[src/rtl/vigenere_stream_cipher.sv]
// vigenere_stream_cipher: streaming Vigenere encrypt/decrypt engine with a
// runtime-loadable key of up to KEY_LEN uppercase letters and a single
// valid/ready output register stage.
// Optional build macro VIGENERE_LOWERCASE_EN: when defined, 'a'..'z' are
// ciphered (staying lowercase) and advance the key index; otherwise they
// pass through like any other non-letter.
module vigenere_stream_cipher #(
  parameter int KEY_LEN = 16,
  parameter int IDX_W   = $clog2(KEY_LEN + 1)
) (
  input  logic             clock,
  input  logic             reset,
  input  logic [7:0]       keyChar,
  input  logic             keyWrite,
  input  logic             keyClear,
  input  logic             decrypt,
  input  logic [7:0]       inChar,
  input  logic             inValid,
  output logic             inReady,
  output logic [7:0]       outChar,
  output logic             outValid,
  input  logic             outReady,
  output logic [IDX_W-1:0] keyLen,
  output logic             keyError
);

  localparam int               ADDR_W  = $clog2(KEY_LEN);
  localparam logic [IDX_W-1:0] KEY_MAX = IDX_W'(KEY_LEN);
  localparam logic [IDX_W-1:0] IDX_ONE = IDX_W'(1);

  typedef enum logic {EMPTY, RUN} state_t;

  // Key storage holds the shift amount (0..25) rather than the raw letter.
  logic [4:0] key_mem [KEY_LEN];

  state_t           state_q, state_d;
  logic [IDX_W-1:0] key_len_q, key_len_d;
  logic [IDX_W-1:0] idx_q, idx_d;
  logic [7:0]       out_char_q, out_char_d;
  logic             out_valid_q, out_valid_d;
  logic             key_error_q, key_error_d;

  logic             key_char_ok;
  logic             key_wr_ok;
  logic             in_ready_c;
  logic             accept;
  logic [4:0]       key_sel;

  function automatic logic is_upper(input logic [7:0] c);
    return (c >= 8'h41) && (c <= 8'h5A);
  endfunction

  function automatic logic is_lower(input logic [7:0] c);
`ifdef VIGENERE_LOWERCASE_EN
    return (c >= 8'h61) && (c <= 8'h7A);
`else
    return (c == 8'h00) && (c != 8'h00);
`endif
  endfunction

  function automatic logic is_letter(input logic [7:0] c);
    return is_upper(c) || is_lower(c);
  endfunction

  // Letters occupy 0x41..0x5A / 0x61..0x7A, so bits [7:6] are always 2'b01
  // and the alphabet position lives entirely in the low six bits.
  function automatic logic [7:0] cipher_char(input logic [7:0] c,
                                             input logic [4:0] s,
                                             input logic       dec);
    logic [5:0] base;
    logic [5:0] p;
    logic [5:0] sum;
    base = is_lower(c) ? 6'h21 : 6'h01;
    p    = c[5:0] - base;
    if (dec) sum = p + 6'd26 - {1'b0, s};
    else     sum = p + {1'b0, s};
    if (sum >= 6'd26) sum = sum - 6'd26;
    return is_letter(c) ? {2'b01, base + sum} : c;
  endfunction

  // Handshake qualification, key write acceptance and the next-state logic.
  always_comb begin
    key_char_ok = is_upper(keyChar);
    key_wr_ok   = keyWrite && key_char_ok && (key_len_q < KEY_MAX) && !out_valid_q;
    in_ready_c  = (state_q == RUN) && !keyWrite && (!out_valid_q || outReady);
    accept      = inValid && in_ready_c;
    key_sel     = key_mem[idx_q[ADDR_W-1:0]];

    state_d     = state_q;
    key_len_d   = key_len_q;
    idx_d       = idx_q;
    out_char_d  = out_char_q;
    out_valid_d = out_valid_q;
    key_error_d = key_error_q;

    if (keyClear) begin
      state_d     = EMPTY;
      key_len_d   = '0;
      idx_d       = '0;
      out_valid_d = 1'b0;
      key_error_d = 1'b0;
    end else begin
      if (keyWrite) begin
        if (key_wr_ok) begin
          state_d   = RUN;
          key_len_d = key_len_q + IDX_ONE;
        end else begin
          key_error_d = 1'b1;
        end
      end
      if (accept) begin
        out_char_d  = cipher_char(inChar, key_sel, decrypt);
        out_valid_d = 1'b1;
        if (is_letter(inChar)) begin
          idx_d = (idx_q == key_len_q - IDX_ONE) ? '0 : idx_q + IDX_ONE;
        end
      end else if (outReady) begin
        out_valid_d = 1'b0;
      end
    end
  end

  // Control and output registers, asynchronously reset.
  always_ff @(posedge clock or posedge reset) begin
    if (reset) begin
      state_q     <= EMPTY;
      key_len_q   <= '0;
      idx_q       <= '0;
      out_char_q  <= '0;
      out_valid_q <= 1'b0;
      key_error_q <= 1'b0;
    end else begin
      state_q     <= state_d;
      key_len_q   <= key_len_d;
      idx_q       <= idx_d;
      out_char_q  <= out_char_d;
      out_valid_q <= out_valid_d;
      key_error_q <= key_error_d;
    end
  end

  // Key storage write; contents are don't-care after reset or clear.
  always_ff @(posedge clock) begin
    if (!keyClear && key_wr_ok) begin
      key_mem[key_len_q[ADDR_W-1:0]] <= keyChar[4:0] - 5'd1;
    end
  end

  assign inReady  = in_ready_c;
  assign outChar  = out_char_q;
  assign outValid = out_valid_q;
  assign keyLen   = key_len_q;
  assign keyError = key_error_q;

endmodule
[config.mk]
export PLATFORM = ihp-sg13g2
export DESIGN_NAME = vigenere_stream_cipher
export DESIGN_NICKNAME = d
export VERILOG_FILES = /design/src/rtl/vigenere_stream_cipher.sv
export SDC_FILE = /design/constraint.sdc
export NUM_CORES = 1
export LEC_CHECK = 0
export BUFFER_PORTS_ARGS = -buffer_cell sg13g2_buf_2
export CORE_MARGIN = 20
export CORE_UTILIZATION = 35
export DETAILED_ROUTE_END_ITERATION = 8
export GPL_TIMING_DRIVEN = 0
export SYNTH_ARGS = -nofsm -noshare
export SYNTH_HDL_FRONTEND = slang
export SYNTH_SLANG_ARGS = --single-unit
[constraint.sdc]
create_clock -name clock -period 5.7 [get_ports clock]
set_input_delay 1.14 -clock clock [delete_from_list [all_inputs] [get_ports clock]]
set_output_delay 1.14 -clock clock [all_outputs]
set_load 0.01 [all_outputs]
[ihp-sg13g2_excerpts/config.mk]
# Excerpt of ihp-sg13g2/config.mk
# The design's config.mk overrides what is set with ?=.
export DONT_USE_CELLS += \
sg13g2_lgcp_1 \
sg13g2_sighold \
sg13g2_slgcp_1 \
sg13g2_dfrbp_2
export CORE_MARGIN ?= 17.5
export PLACE_DENSITY ?= 0.65
export MIN_ROUTING_LAYER    ?= Metal2
export MAX_ROUTING_LAYER    ?= Metal5
[ihp-sg13g2_excerpts/tech.lef]
# Excerpt of ihp-sg13g2/lef/sg13g2_tech.lef
LAYER Metal2
  TYPE ROUTING ;
  DIRECTION VERTICAL ;
  PITCH 0.48 ;
  WIDTH 0.20 ;
END Metal2
LAYER Metal3
  TYPE ROUTING ;
  DIRECTION HORIZONTAL ;
  PITCH 0.42 ;
  WIDTH 0.20 ;
END Metal3
LAYER Metal4
  TYPE ROUTING ;
  DIRECTION VERTICAL ;
  PITCH 0.48 ;
  WIDTH 0.20 ;
END Metal4
LAYER Metal5
  TYPE ROUTING ;
  DIRECTION HORIZONTAL ;
  PITCH 0.42 ;
  WIDTH 0.20 ;
END Metal5
# Excerpt of ihp-sg13g2/lef/sg13g2_stdcell.lef
SITE CoreSite
  CLASS CORE ;
  SIZE 0.48 BY 3.78 ;
END CoreSite
[ihp-sg13g2_excerpts/setRC.tcl]
# Excerpt of ihp-sg13g2/setRC.tcl
# Resistance in kohm and capacitance in pF, per um of wire. Final timing uses extracted values instead.
set_layer_rc -layer Metal2 -resistance 2.53519E-03 -capacitance 1.69121E-04
set_layer_rc -layer Metal3 -resistance 1.54329E-03 -capacitance 1.82832E-04
set_layer_rc -layer Metal4 -resistance 6.31424E-04 -capacitance 1.66454E-04
set_layer_rc -layer Metal5 -resistance 6.84051E-04 -capacitance 8.57431E-05
set_wire_rc -signal -resistance 2.07259E-03 -capacitance 1.73072E-04
set_wire_rc -clock -resistance 2.48603E-03 -capacitance 1.44812E-04
[ihp-sg13g2_excerpts/cells.lib]
/* Parts of the Liberty data used for synthesis and timing (excerpt, values as in the source). It
   holds, for a selection of cell families, the type with the most total area after synthesis (run
   1). It also covers part of the worst setup path after layout (run 1). Delay tables are given for
   some arcs of that path, cut to the rows and columns near its slews and loads. Where several
   tables fit an arc's edges, the slowest sets its delay; tables that set no delay on this path are
   left out. Further tables are examples, with their first few index points only. Other cells,
   attributes and tables are omitted. */
/* ihp-sg13g2/lib/sg13g2_stdcell_typ_1p20V_25C.lib */
library (sg13g2_stdcell_typ_1p20V_25C) {
  delay_model : table_lookup;
  capacitive_load_unit (1,pf);
  leakage_power_unit : "1pW";
  time_unit : "1ns";
  voltage_unit : "1V";
  nom_temperature : 25;
  nom_voltage : 1.2;
  operating_conditions (sg13g2_stdcell_typ_1p20V_25C) {
    process : 1;
    temperature : 25;
    voltage : 1.2;
  }
  lu_table_template (TIMING_DELAY_7x7ds1) {
    variable_1 : input_net_transition;
    variable_2 : total_output_net_capacitance;
  }
  power_lut_template (passive_POWER_7x1ds1) {
    variable_1 : input_transition_time;
  }
  cell (sg13g2_dfrbpq_1) {
    area : 48.9888;
    cell_leakage_power : 510.516;
    pin (Q) {
      direction : "output";
      function : "IQ";
      max_capacitance : 0.3;
      timing () {
        related_pin : "CLK";
        timing_sense : non_unate;
        timing_type : rising_edge;
        cell_rise (TIMING_DELAY_7x7ds1) {
          index_1 ("0.0186, 0.0966");
          index_2 ("0.0234, 0.039");
          values ( \
            "0.221556, 0.264872", \
            "0.259702, 0.303134" \
          );
        }
      }
    }
    pin (CLK) {
      direction : "input";
      capacitance : 0.00276968;
      internal_power () {
        rise_power (passive_POWER_7x1ds1) {
          index_1 ("0.0186, 0.0966");
          values ( \
            "0.0110468, 0.0106605" \
          );
        }
      }
    }
    pin (D) {
      direction : "input";
      capacitance : 0.00141962;
    }
    pin (RESET_B) {
      direction : "input";
      capacitance : 0.00508666;
    }
    ff (IQ,IQN) {
      clear : "RESET_B'";
      clocked_on : "CLK";
      next_state : "D";
    }
  }
  cell (sg13g2_mux2_1) {
    area : 18.144;
    cell_leakage_power : 246.339;
    pin (X) {
      direction : "output";
      function : "(!S*A0)+(S*A1)";
      max_capacitance : 0.3;
    }
    pin (A0) {
      direction : "input";
      capacitance : 0.00278055;
    }
    pin (A1) {
      direction : "input";
      capacitance : 0.00288461;
    }
    pin (S) {
      direction : "input";
      capacitance : 0.00505031;
    }
  }
  cell (sg13g2_mux4_1) {
    area : 38.1024;
    pin (X) {
      direction : "output";
      function : "(A0*(!S0*!S1))+(A1*(S0*!S1))+(A2*(!S0*S1))+(A3*(S0*S1))";
      max_capacitance : 0.3;
      timing () {
        related_pin : "S0";
        timing_sense : negative_unate;
        timing_type : combinational;
        when : "(A2 * !A3 * S1)";
        cell_fall (TIMING_DELAY_7x7ds1) {
          index_1 ("0.0966, 0.174, 0.3294, 0.6408");
          index_2 ("0.001, 0.0234, 0.039");
          values ( \
            "0.234428, 0.315231, 0.355565", \
            "0.259685, 0.3404, 0.380296", \
            "0.296848, 0.377372, 0.417106", \
            "0.352369, 0.433161, 0.472763" \
          );
        }
      }
    }
    pin (A0) {
      direction : "input";
      capacitance : 0.0027824;
    }
    pin (A1) {
      direction : "input";
      capacitance : 0.00275974;
    }
    pin (A2) {
      direction : "input";
      capacitance : 0.00278105;
    }
    pin (A3) {
      direction : "input";
      capacitance : 0.00284281;
    }
    pin (S0) {
      direction : "input";
      capacitance : 0.00824878;
    }
    pin (S1) {
      direction : "input";
      capacitance : 0.00501805;
    }
  }
  cell (sg13g2_nand2_1) {
    area : 7.2576;
    cell_leakage_power : 81.2456;
    pin (Y) {
      direction : "output";
      function : "!(A*B)";
      max_capacitance : 0.3;
    }
    pin (A) {
      direction : "input";
      capacitance : 0.00288593;
    }
    pin (B) {
      direction : "input";
      capacitance : 0.00297812;
    }
  }
  cell (sg13g2_o21ai_1) {
    area : 9.072;
    cell_leakage_power : 126.64;
    pin (Y) {
      direction : "output";
      function : "!((A1+A2)*B1)";
      max_capacitance : 0.3;
      timing () {
        related_pin : "B1";
        timing_sense : negative_unate;
        timing_type : combinational;
        when : "(!A1 * A2)";
        cell_fall (TIMING_DELAY_7x7ds1) {
          index_1 ("0.0186, 0.0966, 0.174");
          index_2 ("0.001, 0.0234, 0.039");
          values ( \
            "0.0305325, 0.125421, 0.189685", \
            "0.0513187, 0.164905, 0.230136", \
            "0.0623565, 0.198658, 0.268314" \
          );
        }
      }
    }
    pin (A1) {
      direction : "input";
      capacitance : 0.00337155;
    }
    pin (A2) {
      direction : "input";
      capacitance : 0.0033406;
    }
    pin (B1) {
      direction : "input";
      capacitance : 0.00320963;
    }
  }
  cell (sg13g2_xnor2_1) {
    area : 14.5152;
    cell_leakage_power : 194.767;
    pin (Y) {
      direction : "output";
      function : "!(A^B)";
      max_capacitance : 0.3;
      timing () {
        related_pin : "B";
        timing_sense : non_unate;
        timing_type : combinational;
        cell_rise (TIMING_DELAY_7x7ds1) {
          index_1 ("0.0186, 0.0966, 0.174");
          index_2 ("0.001, 0.0234, 0.039, 0.0648");
          values ( \
            "0.04714, 0.18021, 0.270233, 0.418857", \
            "0.0754391, 0.216223, 0.306536, 0.455278", \
            "0.0931871, 0.250497, 0.341779, 0.490536" \
          );
        }
      }
    }
    pin (A) {
      direction : "input";
      capacitance : 0.00562179;
    }
    pin (B) {
      direction : "input";
      capacitance : 0.00508831;
    }
  }
}
# --- The excerpt's cells in the synthesized netlist (run 1) ---
synth_cell_usage:
  columns: ["cell", "n", "total_area_um2"]
  rows:
  - ["dfrbpq_1", 101, 4947.9]
  - ["mux2_1", 73, 1324.5]
  - ["mux4_1", 20, 762.0]
  - ["o21ai_1", 50, 453.6]
  - ["nand2_1", 56, 406.4]
  - ["xnor2_1", 21, 304.8]
  - ["other types (35)", 256, 2586.9]
  - ["total", 577, 10786.2]

# --- Slew, load and delay along the final worst setup path (run 1) ---
# With extracted wires. A load is pins plus wire; the timer also models wire resistance, so a delay can differ from the table's value at that load.
layout_path_start:
  path_kind: "reg-to-reg"
  launch_clk_at_ns: 0.2837
layout_path_arcs:
  columns: ["cell", "pins", "edge_in_out", "wire_delay_in_ns", "in_slew_ns", "fanout", "load_pF", "arc_delay_ns", "t_out_ns"]
  rows:
  - ["dfrbpq_1", "CLK->Q", "rise->rise", 0.0000, 0.0296, 2, 0.0301, 0.2452, 0.5289]
  - ["buf_16", "A->X", "rise->rise", 0.0006, 0.1278, 3, 0.0274, 0.1088, 0.6382]
  - ["buf_1", "A->X", "rise->rise", 0.0003, 0.0259, 8, 0.1000, 0.3299, 0.9685]
  - ["buf_16", "A->X", "rise->rise", 0.0034, 0.4093, 3, 0.0356, 0.1737, 1.1456]
  - ["buf_1", "A->X", "rise->rise", 0.0003, 0.0402, 8, 0.0776, 0.2747, 1.4206]
  - ["mux4_1", "S0->X", "rise->fall", 0.0023, 0.3189, 2, 0.0139, 0.3406, 1.7636]
  - ["mux2_2", "A0->X", "fall->fall", 0.0002, 0.0764, 3, 0.0185, 0.1756, 1.9394]
  - ["buf_8", "A->X", "fall->fall", 0.0002, 0.0586, 3, 0.0158, 0.0874, 2.0270]
  - ["buf_1", "A->X", "fall->fall", 0.0001, 0.0228, 8, 0.0373, 0.1405, 2.1676]
  - ["buf_1", "A->X", "fall->fall", 0.0006, 0.1206, 3, 0.0128, 0.1217, 2.2898]
  - ["buf_1", "A->X", "fall->fall", 0.0001, 0.0501, 8, 0.0401, 0.1588, 2.4488]
  - ["o21ai_1", "A1->Y", "fall->rise", 0.0003, 0.1288, 1, 0.0084, 0.1577, 2.6067]
  - ["a221oi_1", "A2->Y", "rise->fall", 0.0001, 0.1259, 1, 0.0045, 0.1141, 2.7210]
  - ["a22oi_1", "A1->Y", "fall->rise", 0.0000, 0.1195, 1, 0.0058, 0.1167, 2.8377]
  - ["nand3_1", "A->Y", "rise->fall", 0.0000, 0.0947, 2, 0.0133, 0.1498, 2.9876]
  - ["xnor2_1", "B->Y", "fall->rise", 0.0002, 0.1363, 6, 0.0258, 0.2475, 3.2353]
  - ["a21o_1", "A1->X", "rise->rise", 0.0001, 0.2389, 1, 0.0044, 0.1686, 3.4039]
  - ["o21ai_1", "B1->Y", "rise->fall", 0.0000, 0.0385, 1, 0.0063, 0.0595, 3.4634]
  - ["o21ai_1", "A2->Y", "fall->rise", 0.0001, 0.0627, 1, 0.0036, 0.0936, 3.5571]
layout_capture:
  arrival_ns: 3.5571
  t_required_ns: 5.8589
  setup_slack_ns: 2.3017

==> reports/metrics.cfg, run 1 <==
[drt]
wl_metal3_um = 9240
totalWireLength_um = 20300
wl_metal2_um = 10500
vias = 4597
antenna_left = 0
drc = 0
viasPerCell = 6.16
drt_iter0_drc = 158
drt-wirelength-per-cell_um = 27.3
first_pass_iters = 4
wl_metal4_um = 556

[placed_design]
place_congestion = 0.463
port_buffers = 32
placed_area_um2 = 11900
dp_hpwl_um = 15900

[clock_network]
cts_resized = 0
clkTransAtPathRegs_ns = 0.03
cts_buffer_depth = 2
cts-root-buf = buf_8
cts_hold_buf = 0
cts_buffers = 17
clk_latency_ns = 0.30
cts_tree = done
cts_sinks = 101
postCtsSetupRepairBufs = 0
cts_max_level = 4

[yosys]
yosys_most_used_dff = dfrbpq_1
synth_area_leader_cell = dfrbpq_1
synthTopCellsByCount = dfrbpq_1, mux2_1, nand2_1
ys_top_cells_by_area = dfrbpq_1, mux2_1, mux4_1
synth_cells = 577
ys_seq_area_frac = 0.459
yosysWarningCount = 1
synth_cell_types = 41
synth.avg_cell_area_um2 = 18.7
yosysMostFrequentCell = dfrbpq_1
netlist_area_um2 = 10800
netlist.area_leader.share = 0.459
ys_ff_latch = 101

[pwr]
powerDensity_nw_per_um2 = 147
irDropWorstVdd_mv = 3.67
p_leak_nw = 1140

[critical_path]
worstPathArrival_ns = 3.56
path_class = reg -> reg
required_ns = 5.86
crit_path_max_fanout = 8
endpoint_kind = register
r2r-start = idx_q[1]$_DFFE_PP0P_
start_kind = register
rrSetupSlack_ns = 2.30
reg2reg_depth = 18
reg2reg_to = outChar[3]$_DFFE_PP0P_

[die]
dieArea_um2 = 46500
io_pins = 39
die_h_um = 216
start_util = 0.362
rows = 45
die_width_um = 216
coreArea_um2 = 29800
taps = 0

[timing]
worstMarginPinSlew_ns = 0.506
finalSetupViolCount = 0
drv_slew = 0
rsz0062_at_grt = no
post-route-min-period_ns = 3.40
max_freq_mhz = 294
fin_worst_skew_ns = 0.0148
period_share = 0.596
fin_setup_tns_ns = 0
drv_fanout = 1
hold_violations = 0
slew_headroom = 0.798

[min_path]
hold_class = reg -> reg
min_from = keyError$_DFFE_PP0P_
holdPathEnd = keyError$_DFFE_PP0P_
holdPathStages = 2

[flow_run]
cap_violations = 0

[layout]
num_antenna_cells = 0
syn_to_final_growth_pct = 17.5
final_area_um2 = 12700
nets = 760
drive_gt1_frac = 0.0979

[status]
status = finished, violations left
violations = fanout limit

[grt]
grt_first_pass_wirelength_um = 32000
track_usage = 0.0606
grt_pass1_vias = 4792
grt_max_degree = 17
grt_antenna_before_repair = 0
grt-ovfl-total = 0

[area by class of cell]
cell class | instances | area, um^2
tie cells | 80 | 581
multi-input cells | 415 | 5250
plain buffers | 41 | 481
flip-flops and latches | 101 | 4950
inverters | 19 | 105
clock inverters | 11 | 59.9
repair buffers | 62 | 508
fillers | 1792 | 17100
clock buffers | 17 | 749
[critical path: stages (launching register included)]
cell,delay (ns)
dfrbpq_1,0.25
buf_16,0.11
buf_1,0.33
buf_16,0.17
buf_1,0.27
mux4_1,0.34
mux2_2,0.18
buf_8,0.09
buf_1,0.14
buf_1,0.12
buf_1,0.16
o21ai_1,0.16
a221oi_1,0.11
a22oi_1,0.12
nand3_1,0.15
xnor2_1,0.25
a21o_1,0.17
o21ai_1,0.06
o21ai_1,0.09
[flip-flops by register name (all words and copies together), names as in the netlist]
| signal | flops |
|---|---|
| idx_q | 5 |
| state_q | 1 |
| keyError | 1 |
| outValid | 1 |
| keyLen | 5 |
| key_mem | 80 |
| outChar | 8 |
[cell usage in the layout (no fill, tap or decap), drive strengths merged, types with 9 or more instances in the layout]
| cell type | synthesis | routed |
|---|---|---|
| dfrbpq | 101 | 101 |
| xnor2 | 21 | 21 |
| buf | 41 | 120 |
| a22oi | 12 | 12 |
| mux2 | 74 | 74 |
| mux4 | 20 | 20 |
| inv | 19 | 30 |
| and2 | 9 | 9 |
| a21oi | 16 | 16 |
| a21o | 14 | 14 |
| nor2 | 38 | 38 |
| nand2b | 14 | 14 |
| nand2 | 58 | 58 |
| o21ai | 50 | 50 |
| tiehi | 1 | 80 |
| nor3 | 22 | 22 |
| nand3 | 16 | 16 |
[logic make-up after synthesis]
family                 Yosys count  synth area share
multiplexers                    94             0.195
AO/OA/AOI/OAI                   97            0.0916
other                            1          0.000673
flip-flops                     101             0.459
XOR/XNOR                        29            0.0390
buffers and inverters           60            0.0543
AND/OR/NAND/NOR                195             0.160
[report_power, final]
part | total, W | internal, W | switching, W
Combinational | 0.000227 | 0.0000941 | 0.000133
Clock | 0.000646 | 0.000426 | 0.000219
Sequential | 0.000990 | 0.000984 | 0.00000588
[stage by stage]
step / std cells / hold WS (ns) / total power, W / worst slack (ns) / utilization
detailed placement: 718 / 0.276 / 0.00122 / 2.25 / 0.398
finish: 746 / 0.278 / 0.00186 / 2.30 / 0.425
global placement: 688 / 0.271 / 0.00121 / 2.47 / 0.391
floorplan: 656 / 0.262 / 0.00117 / 2.91 / -
CTS: 746 / 0.283 / 0.00187 / 2.22 / 0.425
global route: 746 / 0.302 / 0.00193 / 2.02 / 0.425
[routing by layer]
metal	global-route usage	part of all wire
Metal5	0	0
Metal4	0.000576	0.027
Metal3	0.102	0.45
Metal2	0.144	0.52
[worst max-delay path by stage]
stage | from | to | slack [ns]
after global routing | idx_q[1]$_DFFE_PP0P_ | outChar[3]$_DFFE_PP0P_ | 2.02
after detailed placement | idx_q[1]$_DFFE_PP0P_ | outChar[3]$_DFFE_PP0P_ | 2.25
after floorplan | inChar[0] | outChar[1]$_DFFE_PP0P_ | 2.91
after CTS | idx_q[1]$_DFFE_PP0P_ | outChar[3]$_DFFE_PP0P_ | 2.22
final | idx_q[1]$_DFFE_PP0P_ | outChar[3]$_DFFE_PP0P_ | 2.30
after global placement | keyChar[0] | key_mem[7][1]$_DFFE_PP_ | 2.47
Power figures use the tool's default switching activity.
==> run 2: changes to the inputs <==
--- a/config.mk
+++ b/config.mk
@@ -5,6 +5,7 @@
 export SDC_FILE = /design/constraint.sdc
 export NUM_CORES = 1
 export LEC_CHECK = 0
+export ABC_AREA = 1
 export BUFFER_PORTS_ARGS = -buffer_cell sg13g2_buf_2
 export CORE_MARGIN = 20
 export CORE_UTILIZATION = 35
==> constraint.sdc (replaced) <==
create_clock -name clock -period 2.9 [get_ports clock]
set_input_delay 0.58 -clock clock [delete_from_list [all_inputs] [get_ports clock]]
set_output_delay 0.58 -clock clock [all_outputs]
set_load 0.01 [all_outputs]
==> reports/metrics.cfg, run 2 <==
[layout]
final_area_um2 = 12700  ; +0.56%
nets = 938  ; +23%
mostFrequentLayoutCells = nand2_1, o21ai_1, dfrbpq_1, tiehi, inv_1
syn_to_final_growth_pct = 20.0
drive_gt1_frac = 0.142  ; +0.0439
finalNonFillerCells = 924  ; +24%
final_core_util = 0.431  ; +0.00592
largest_reg_flops = 80  ; unchanged
num_antenna_cells = 0  ; unchanged
final_common_cell = nand2_1

[timing]
fin_worst_skew_ns = 0.00709  ; -0.00771 ns
period_share = 0.911  ; +0.315
fin_setup_tns_ns = 0  ; unchanged
max_freq_mhz = 379  ; +29%
drv_slew = 0  ; unchanged
finalSetupViolCount = 0  ; unchanged
worstMarginPinSlew_ns = 0.484  ; -0.0221 ns
post-route-min-period_ns = 2.64  ; -0.757 ns
rsz0062_at_grt = no
drv_fanout = 1  ; unchanged
hold_violations = 0  ; unchanged
slew_headroom = 0.807  ; +0.00880

[drt]
drt_iter0_drc = 214  ; +35%
vias = 5176  ; +13%
drc = 0  ; unchanged
viasPerCell = 5.60  ; -9.1%
totalWireLength_um = 22000  ; +8.1%
antenna_left = 0  ; unchanged
drt-wirelength-per-cell_um = 23.8  ; -13%
first_pass_iters = 4  ; unchanged

[pwr]
irDropWorstVdd_mv = 7.04  ; +92%
clkPwrFrac = 0.328  ; -0.019
powerDensity_nw_per_um2 = 303  ; +110%
switching_share = 0.212  ; +0.0200
p_int_w = 0.00304  ; +100%
p_leak_nw = 1120  ; -2.1%
power_switching_w = 0.000819  ; +130%
pwr-share-seq = 0.511  ; -0.020
combPwrFrac = 0.161  ; +0.039

[die]
coreArea_um2 = 29600  ; -0.82%
rows = 45  ; unchanged
taps = 0  ; unchanged
start_util = 0.359  ; -0.00246
io_pins = 39  ; unchanged
die_h_um = 214  ; -0.61%
die_width_um = 214  ; -0.61%
dieArea_um2 = 45900  ; -1.2%

[grt]
grt-ovfl-total = 0  ; unchanged
metal2_usage = 0.155  ; +0.0107
grt_pass1_vias = 5141  ; +7.3%
track_usage = 0.0660  ; +0.00543
grt_max_degree = 17  ; unchanged
grt_use_metal3 = 0.112  ; +0.0103
grt_antenna_before_repair = 0  ; unchanged
grt_first_pass_wirelength_um = 33500  ; +4.7%
grtUsagemetal4 = 0.00155  ; +0.000979
grt.busiest_layer = Metal2

[clock_network]
cts_hold_buf = 0  ; unchanged
cts_max_level = 4  ; unchanged
cts_buffers = 17  ; unchanged
cts_sinks = 101  ; unchanged
clk_latency_ns = 0.30  ; about the same
cts_tree = done
cts_buffer_depth = 2  ; unchanged
cts-root-buf = buf_8
clkTransAtPathRegs_ns = 0.03  ; about the same

[yosys]
synth_cells = 740  ; +28%
netlist_area_um2 = 10600  ; -1.5%
synth.avg_cell_area_um2 = 14.4  ; -23%
yosysWarningCount = 1  ; unchanged
synth_cell_types = 34  ; -17%
yosys_most_used_dff = dfrbpq_1
yosysMostFrequentCell = nand2_1
synthTopCellsByCount = nand2_1, o21ai_1, dfrbpq_1
ys_seq_area_frac = 0.466  ; +0.00696
netlist.area_leader.share = 0.466  ; +0.00696
synth_area_leader_cell = dfrbpq_1
ys_ff_latch = 101  ; unchanged
ys_top_cells_by_area = dfrbpq_1, nand2_1, o21ai_1

[status]
violations = fanout limit
status = finished, violations left

[min_path]
hold_class = reg -> reg

[placed_design]
port_buffers = 37  ; +16%
dp_cells = 893  ; +24%
placed_area_um2 = 11800  ; -0.55%
dp_hpwl_um = 17400  ; +8.9%
place_congestion = 0.482  ; +4.0%

[critical_path]
path_class = reg -> reg
cpMostUsedCell = nand2_2
endpoint_kind = register
worstPathArrival_ns = 2.83  ; -0.73 ns
crit_path_max_fanout = 8  ; unchanged
required_ns = 3.09  ; -2.77 ns
cp_slowest_stage_delay_ns = 0.20  ; -0.14 ns
cpMaxStageDelayCell = dfrbpq_2
start_kind = register

[flow_run]
cap_violations = 0  ; unchanged

[run 2: what timing repair did]
item                       4_1_cts  5_1_grt
setup buffers                    1        2
pin swaps                        3        6
setup endpoints to repair        5        5
gates resized for setup          8       14
[run 2: area by class of cell]
| cell class | instances | area, um^2 |
|---|---|---|
| fillers | 1829 | 16800 |
| flip-flops and latches | 101 | 4950 |
| multi-input cells | 543 | 4790 |
| clock buffers | 17 | 749 |
| repair buffers | 77 | 724 |
| tie cells | 80 | 581 |
| plain buffers | 39 | 564 |
| inverters | 56 | 332 |
| clock inverters | 11 | 59.9 |
[run 2: power by group through the flow]
stage | clock, W | sequential (W) | combinational (W)
after floorplan | 0 | 0.00199 | 0.000437
after global placement | 0 | 0.00199 | 0.000579
after detailed placement | 0 | 0.00199 | 0.000599
after CTS | 0.00128 | 0.00197 | 0.000605
after global routing | 0.00134 | 0.00198 | 0.000694
final | 0.00127 | 0.00197 | 0.000621
[run 2: cells by family (layout without fill, tap and decap cells)]
logic type | after synthesis | after routing | synth area share
muxes | 1 | 1 | 0.00171
and+or+nand+nor | 376 | 376 | 0.294
xor gates and xnor gates | 19 | 19 | 0.0260
AOI/OAI and AO/OA | 147 | 147 | 0.127
buffers and inverters | 95 | 200 | 0.0844
DFF | 101 | 101 | 0.466
other | 1 | 80 | 0.000683
[run 2: critical path: cells and delay by family (launching register included)]
kind,cells,cell delay (ns)
flip-flops,1,0.20
AND/OR/NAND/NOR,15,1.18
AO/OA/AOI/OAI,1,0.06
buffers and inverters,10,0.72
XOR/XNOR,3,0.37
[run 2: worst paths after layout]
kind	endpoint	slack (ns)	cells past startpoint	from
min in group asynchronous	state_q$_DFFE_PP0P_	0.69	3	reset
max	outChar[3]$_DFFE_PP0P_	0.26	29	idx_q[2]$_DFFE_PP0P_
max in group asynchronous	keyLen[0]$_DFFE_PP0P_	1.90	4	reset
max reg2reg	outChar[3]$_DFFE_PP0P_	0.26	29	idx_q[2]$_DFFE_PP0P_
min	key_mem[11][2]$_DFFE_PP_	0.29	2	key_mem[11][2]$_DFFE_PP_
min reg2reg	key_mem[11][2]$_DFFE_PP_	0.29	2	key_mem[11][2]$_DFFE_PP_
[run 2: per-layer routing]
metal | wire length, um | vias to the layer above | share of wire
Metal5 | 0 | - | 0
Metal4 | 473 | 0 | 0.022
Metal3 | 10200 | 87 | 0.46
Metal2 | 11300 | 2330 | 0.51
Metal1 | - | 2759 | -
[run 2: metrics by stage]
stage	total power, W	hold WS [ns]	setup WS, ns
finish	0.00386	0.287	0.259
global route	0.00401	0.301	0.0114
CTS	0.00386	0.288	0.00282
detailed placement	0.00259	0.279	-0.680
global placement	0.00257	0.276	0.290
floorplan	0.00243	0.266	0.622
